==> src/rtl/alu.sv <==
// 16-bit eight-function ALU with a registered result and a zero flag.
// All eight operations are computed combinationally and captured every rising edge.
module alu (
  input  logic        clock,
  input  logic        reset_n,
  input  logic [15:0] in1,
  input  logic [15:0] in2,
  input  logic [2:0]  control,
  output logic [15:0] result,
  output logic        isZero
);

  typedef enum logic [2:0] {
    OP_AND = 3'b000,
    OP_OR  = 3'b001,
    OP_ADD = 3'b010,
    OP_SUB = 3'b011,
    OP_SLL = 3'b100,
    OP_SRL = 3'b101,
    OP_SRA = 3'b110,
    OP_SLT = 3'b111
  } op_e;

  op_e         op;
  logic        big;
  logic [3:0]  amt;
  logic [15:0] sra;
  logic [15:0] nxt;

  assign op  = op_e'(control);
  // Any amount of 16 or more shifts every original bit out of the word.
  assign big = |in2[15:4];
  assign amt = in2[3:0];
  assign sra = $signed(in1) >>> amt;

  always_comb begin
    nxt = 16'h0000;
    case (op)
      OP_AND: nxt = in1 & in2;
      OP_OR:  nxt = in1 | in2;
      OP_ADD: nxt = in1 + in2;
      OP_SUB: nxt = in1 - in2;
      OP_SLL: nxt = big ? 16'h0000 : (in1 << amt);
      OP_SRL: nxt = big ? 16'h0000 : (in1 >> amt);
      OP_SRA: nxt = big ? {16{in1[15]}} : sra;
      OP_SLT: nxt = ($signed(in1) < $signed(in2)) ? 16'h0001 : 16'h0000;
      default: nxt = 16'h0000;
    endcase
  end

  always_ff @(posedge clock or negedge reset_n) begin
    if (!reset_n) result <= 16'h0000;
    else          result <= nxt;
  end

  assign isZero = (result == 16'h0000);

endmodule

==> config.mk <==
export PLATFORM = ihp-sg13g2
export DESIGN_NAME = alu
export DESIGN_NICKNAME = d
export VERILOG_FILES = /design/src/rtl/alu.sv
export SDC_FILE = /design/constraint.sdc
export NUM_CORES = 1
export LEC_CHECK = 0
export BUFFER_PORTS_ARGS = -buffer_cell sg13g2_buf_2
export CORE_ASPECT_RATIO = 1.75
export CORE_UTILIZATION = 35
export DETAILED_ROUTE_END_ITERATION = 10
export RECOVER_POWER = 50
export SYNTH_ARGS = -nofsm -noshare
export SYNTH_HDL_FRONTEND = slang
export SYNTH_SLANG_ARGS = --single-unit
==> constraint.sdc <==
create_clock -name clock -period 1.8 [get_ports clock]
set_clock_uncertainty 0.1 [all_clocks]
set_input_delay 0.18 -clock clock [delete_from_list [all_inputs] [get_ports clock]]
set_output_delay 0.18 -clock clock [all_outputs]
set_load 0.02 [all_outputs]
==> out/qor.txt, run 1 <==
wire length of the first global-routing pass - 32,400 µm
share of the clock period used by the worst path - 98.0%
Finished Layout Cells - 849
setup slack after layout - 0.0363 ns
hold slack - 0.214 ns
largest vdd supply drop - 0.00328 V
DR WL/cell - 25.2 µm
critical path endpoint category - register
commonest non-fill, non-tap cell in the layout - sg13g2_buf_1
total I/O pin count - 54
transition time at the pin with the least slew margin - 0.327 ns
data arrival time of the critical path - 1.65 ns
Vias/cell - 6.57
Largest register FFs - 16
CTS Buf Count - 5
Nets - 888
Routed WL - 21,400 µm
pre-CTS setup slack - -0.200 ns
number of library cell types mapped by synthesis - 35
cell with the biggest individual delay on the critical path - sg13g2_a22oi_1
Max Fclk - 567 MHz
summed negative setup slack over all endpoints - 0 ns
number of fill cells in the layout - 1,346
area of the mapped netlist - 0.00713 mm²
count of input and output buffers - 53
simple-gate area share of the yosys netlist - 31.8%
net count of the mapped netlist - 695
TritonCTS clock tree - built
total routing usage reported by global routing - 8.76%
Cells after DPL - 840
Antenna Nets Post-Route - 0
most used cells in the layout excluding fill and tap cells - sg13g2_buf_1, sg13g2_o21ai_1, sg13g2_a21oi_1
Clk pin slew, worst setup/hold paths - 0.02 ns
fraction of the yosys area taken by sequential cells - 11.0%
buffer type at the clock tree root - sg13g2_buf_8
starting density of the core - 35.8%
worst hold-check path type - in2async
number of diodes added for antenna fixing - 0
cells traversed along the worst timing path - buf_8 -> buf_8 -> buf_4 -> buf_8 -> buf_2 -> o21ai_1 -> buf_1 -> nand2_1 -> o21ai_1 -> mux2_1 -> a21oi_1 -> a22oi_1 -> nor2_1 -> o21ai_1
placeable core region - 0.0199 mm²
final hold violation count - 0
Cell Rows - 49
layout overhead on the synthesized area - 23.9%
max-fanout violation count - 0
multiplexer fraction of the synthesized cell area - 12.4%
startpoint-to-endpoint class of the critical path - in2reg
register with the highest flop count - result
number of slew-limit violations in the final report - 0
P_leak - 720 nW
slowest cell delay on critical path - 0.19 ns
Slew headroom - 87.0%
chip width - 143 µm
tapcells inserted - 0
Power, Total - 1.66 mW
xor/xnor share of the synthesized area - 4.48%
largest net degree at the start of global routing - 9
Largest regs - result (16)
CTS sink count - 16
largest area contributor in the synthesized netlist - sg13g2_o21ai_1
Setup Viol. Count Final - 0
synthesized-area fraction occupied by ao, oa, aoi and oai cells - 29.7%
share of the synthesized area in the top cell type - 12.0%
total number of vias - 5,581
status - complete, no violations
Remaining Overflow, GRT - 0
HPWL after detailed placement - 18,600 µm
critical path data required time - 1.69 ns
final worst path period need - 1.76 ns
leading post-synthesis cells by cell area - sg13g2_o21ai_1, sg13g2_dfrbpq_1, sg13g2_a21oi_1
overall die area - 0.0320 mm²
average cell area after synthesis - 10.8 µm²
Synthesis Warnings - 1
number of synthesized register bits - 16
Critical Path Fanout Max - 8
global placer's final weighted congestion - 0.570
clock tree buffer depth - 2
element type at the critical path start - primary input
maximum capacitance violations - 0
main combinational cell family by area after synthesis - simple AND/OR/NAND/NOR gates
gate count after technology mapping - 658
number of global-route vias before repair - 4,949
share of post-route cells with drive strength above 1 - 11.3%
height of the die - 224 µm
RSZ-0062 raised after global routing - yes
number of antenna violations at the first check in global routing - 0
final routed DRC violation total - 0
Power per Cell Area - 189 mW/mm²
number of buffers added to fix hold violations after cts - 0
number of H-tree levels - 2
first-pass detailed-route iteration total - 4
number of DRC markers in iteration 0 - 469
==> kinds of logic after synthesis <==
group | Yosys count
simple gates | 261
compound gates | 215
buf+inv | 101
mux | 43
xor+xnor | 22
flops | 16
==> routing by layer <==
metal   GRT usage, %  vias to the layer above  routed length [µm]
Metal1             -                     2716                   -
Metal2          24.8                     2512               11200
Metal3          10.9                      341                7510
Metal4         0.673                       12                2610
Metal5             0                        -                  42
==> per-stage QoR <==
step           utilization (%)  instance area [µm²]
2_1_floorplan                -                 7130
3_3_place_gp              42.9                 8530
3_5_place_dp              42.9                 8530
4_1_cts                   43.6                 8680
5_1_grt                   44.3                 8830
6_report                  44.3                 8830
==> cell type report <==
cell class	count	area (µm²)	share of cell area [%]
multi-input combinational	541	5650	64.0
inverter	29	161	1.83
clock buffer	5	118	1.34
sequential	16	784	8.88
timing repair buffer	258	2110	23.9
==> worst max-delay path: cells and delay by family <==
kind	cells	cell delay, ns
and+or+nand+nor	2	0.15
muxes	1	0.17
AOI/OAI and AO/OA	5	0.60
buffers and inverters	6	0.55
==> power by group <==
group,total (mW),switching [mW],internal [mW]
Clock,0.292,0.0881,0.204
Combinational,0.824,0.467,0.357
Sequential,0.548,0.0151,0.533
Total,1.66,0.570,1.09
==> cells in the mapped netlist (all sizes together) <==
master,n
a21oi,77
nand3b,3
nor2b,17
and4,3
a221oi,19
o21ai,94
nor2,63
a22oi,18
nand2,59
nor4,15
or4,3
or2,11
nand2b,26
buf,72
and3,2
xnor2,11
and2,13
inv,29
or3,3
xor2,11
mux4,5
dfrbpq,16
nand3,27
nor3,10
nand4,6
a21o,7
mux2,38
==> repair_timing <==
item,4_1_cts,5_1_grt
pin swaps,0,22
gates resized for setup,4,23
setup endpoints to repair,7,14
setup buffers,0,4
==> worst max path at each step <==
stage | start | slack [ns] | cells after the start | to
5_1_grt | in1[0] | -0.12 | 15 | result[13]
4_1_cts | in2[0] | 0.002 | 15 | result[10]
3_3_place_gp | in2[0] | -0.22 | 14 | result[9]
2_1_floorplan | in2[0] | 0.09 | 11 | result[14]
6_report | in2[0] | 0.04 | 14 | result[7]
3_5_place_dp | in2[0] | -0.20 | 14 | result[9]
(Power assumes the default switching activity.)
==> run 2, diff against run 1 <==
- CORE_UTILIZATION: 35 -> 27
==> out/qor.txt, run 2 (synthesized netlist as in run 1, its figures left out) <==
status - complete, no violations (unchanged)
register with the highest flop count - result (unchanged)
summed negative setup slack over all endpoints - 0 ns (unchanged)
worst hold-check path type - in2async (unchanged)
Largest regs - result (16) (unchanged)
layout overhead on the synthesized area - 24.2% (was 23.9%)
share of total power in sequential cells - 32.6% (was 32.9%)
CTS Buf Count - 5 (unchanged)
finished layout cell area - 0.00885 mm² (was 0.00883 mm²)
Max Fclk - 576 MHz (was 567 MHz)
cells traversed along the worst timing path - buf_16 -> buf_2 -> buf_2 -> buf_1 -> nor2_1 -> a21oi_1 -> mux2_1 -> nand2_1 -> a21oi_1 -> nand2b_1 -> nand3_1 -> a21oi_1 -> nor3_1 -> o21ai_1 (was buf_8 -> buf_8 -> buf_4 -> buf_8 -> buf_2 -> o21ai_1 -> buf_1 -> nand2_1 -> o21ai_1 -> mux2_1 -> a21oi_1 -> a22oi_1 -> nor2_1 -> o21ai_1)
Slew headroom - 85.8% (was 87.0%)
total routing usage reported by global routing - 7.49% (was 8.76%)
final hold violation count - 0 (unchanged)
Crit path top cell by count - sg13g2_a21oi_1
most used cells in the layout excluding fill and tap cells - sg13g2_buf_1, sg13g2_o21ai_1, sg13g2_a21oi_1 (unchanged)
P_leak - 1080 nW (was 720 nW)
largest net degree at the start of global routing - 9 (unchanged)
Power per Cell Area - 190 mW/mm² (was 189 mW/mm²)
Remaining Overflow, GRT - 0 (unchanged)
final routed DRC violation total - 0 (unchanged)
placeable core region - 0.0259 mm² (was 0.0199 mm²)
element type at the critical path start - primary input (unchanged)
commonest non-fill, non-tap cell in the layout - sg13g2_buf_1 (unchanged)
maximum capacitance violations - 0 (unchanged)
power dissipated by switching net loads - 0.577 mW (was 0.570 mW)
Internal Pwr Total - 1.10 mW (was 1.09 mW)
Clk pin slew, worst setup/hold paths - 0.02 ns (about the same)
global placer's final weighted congestion - 0.578 (was 0.570)
number of global-route vias before repair - 5,008 (was 4,949)
number of slew-limit violations in the final report - 0 (unchanged)
switching portion of total power - 34.4% (was 34.3%)
Antenna Nets Post-Route - 0 (unchanged)
max-fanout violation count - 0 (unchanged)
largest vdd supply drop - 0.00408 V (was 0.00328 V)
Routed WL - 22,500 µm (was 21,400 µm)
Buffers & Inverters on Critical Path - 4 (was 6)
CP top delay family - simple AND/OR/NAND/NOR gates (was compound AO/OA/AOI/OAI gates)
first-pass detailed-route iteration total - 4 (unchanged)
transition time at the pin with the least slew margin - 0.357 ns (was 0.327 ns)
slowest cell delay on critical path - 0.14 ns (was 0.19 ns)
Critical Path Fanout Max - 8 (unchanged)
pre-CTS setup slack - -0.134 ns (was -0.200 ns)
buffer type at the clock tree root - sg13g2_buf_8 (unchanged)
critical path endpoint category - register (unchanged)
tapcells inserted - 0 (unchanged)
final worst path period need - 1.74 ns (was 1.76 ns)
Cell Rows - 56 (was 49)
Combinational Power Share - 50.1% (was 49.5%)
CTS sink count - 16 (unchanged)
wire length of the first global-routing pass - 33,800 µm (was 32,400 µm)
starting density of the core - 27.5% (was 35.8%)
RSZ-0062 raised after global routing - yes (unchanged)
startpoint-to-endpoint class of the critical path - in2reg (unchanged)
Nets - 886 (was 888)
number of H-tree levels - 2 (unchanged)
share of post-route cells with drive strength above 1 - 11.9% (was 11.3%)
chip width - 158 µm (was 143 µm)
critical path data required time - 1.71 ns (was 1.69 ns)
Vias/cell - 6.57 (about the same)
final cell utilization of the core - 34.2% (was 44.3%)
Power, Total - 1.68 mW (was 1.66 mW)
height of the die - 250 µm (was 224 µm)
DR WL/cell - 26.5 µm (was 25.2 µm)
number of DRC markers in iteration 0 - 498 (was 469)
total cell area at the placement stage - 0.00859 mm² (was 0.00853 mm²)
Setup Viol. Count Final - 0 (unchanged)
number of antenna violations at the first check in global routing - 0 (unchanged)
number of diodes added for antenna fixing - 0 (unchanged)
Largest register FFs - 16 (unchanged)
setup slack after layout - 0.0634 ns (was 0.0363 ns)
share of the clock period used by the worst path - 96.5% (was 98.0%)
total I/O pin count - 54 (unchanged)
TritonCTS clock tree - built (unchanged)
data arrival time of the critical path - 1.64 ns (was 1.65 ns)
total number of vias - 5,566 (was 5,581)
clock power share - 17.3% (was 17.6%)
cell with the biggest individual delay on the critical path - sg13g2_buf_2 (was sg13g2_a22oi_1)
HPWL after detailed placement - 19,500 µm (was 18,600 µm)
overall die area - 0.0394 mm² (was 0.0320 mm²)
clock tree buffer depth - 2 (unchanged)
count of input and output buffers - 53 (unchanged)
run 2: cell types whose count changed in the layout (fill, tap and decap cells not counted), sizes merged:
cell  before  now
buf      263  261
run 2: area by class of cell:
class                           instances  area (µm²)
Sequential cell                        16         784
Multi-Input combinational cell        541        5610
Fill cell                            1860       17100
Inverter                               29         165
Timing Repair Buffer                  256        2170
Clock buffer                            5         118
run 2: layer usage:
| metal | GRT usage, % | routed length (µm) |
|---|---|---|
| Metal3 | 9.50 | 8220 |
| Metal5 | 0 | 16 |
| Metal4 | 1.10 | 2530 |
| Metal2 | 20.5 | 11700 |
run 2: through the flow:
step | hold WS (ns) | cells
floorplan | 0.177 | 658
global placement | 0.270 | 838
detailed placement | 0.270 | 838
CTS | 0.129 | 843
global route | 0.169 | 847
finish | 0.165 | 847
run 2: power groups by stage:
stage | Clock [mW] | Sequential (mW) | Combinational (mW)
6_report | 0.290 | 0.548 | 0.842
5_1_grt | 0.309 | 0.552 | 0.916
4_1_cts | 0.294 | 0.549 | 0.816
3_5_place_dp | 0 | 0.552 | 0.813
3_3_place_gp | 0 | 0.552 | 0.808
2_1_floorplan | 0 | 0.572 | 0.493
run 2: how the worst max path moves through the flow:
stage	startpoint	endpoint	slack (ns)	cells past startpoint
final	in2[0]	result[10]	0.06	14
after global routing	in2[0]	result[12]	-0.08	13
after CTS	in2[0]	result[14]	0.008	12
after detailed placement	in2[0]	result[14]	-0.13	12
after global placement	in2[0]	result[12]	-0.13	13
after floorplan	in2[0]	result[14]	0.09	11
run 2: repair_timing:
| item | 4_1_cts | 5_1_grt |
|---|---|---|
| hold endpoints to repair | 0 | 0 |
| endpoints found under the setup margin | 0 | 12 |
| hold buffers | 0 | 0 |
| setup buffers | 0 | 5 |
| gates resized for setup | 0 | 17 |
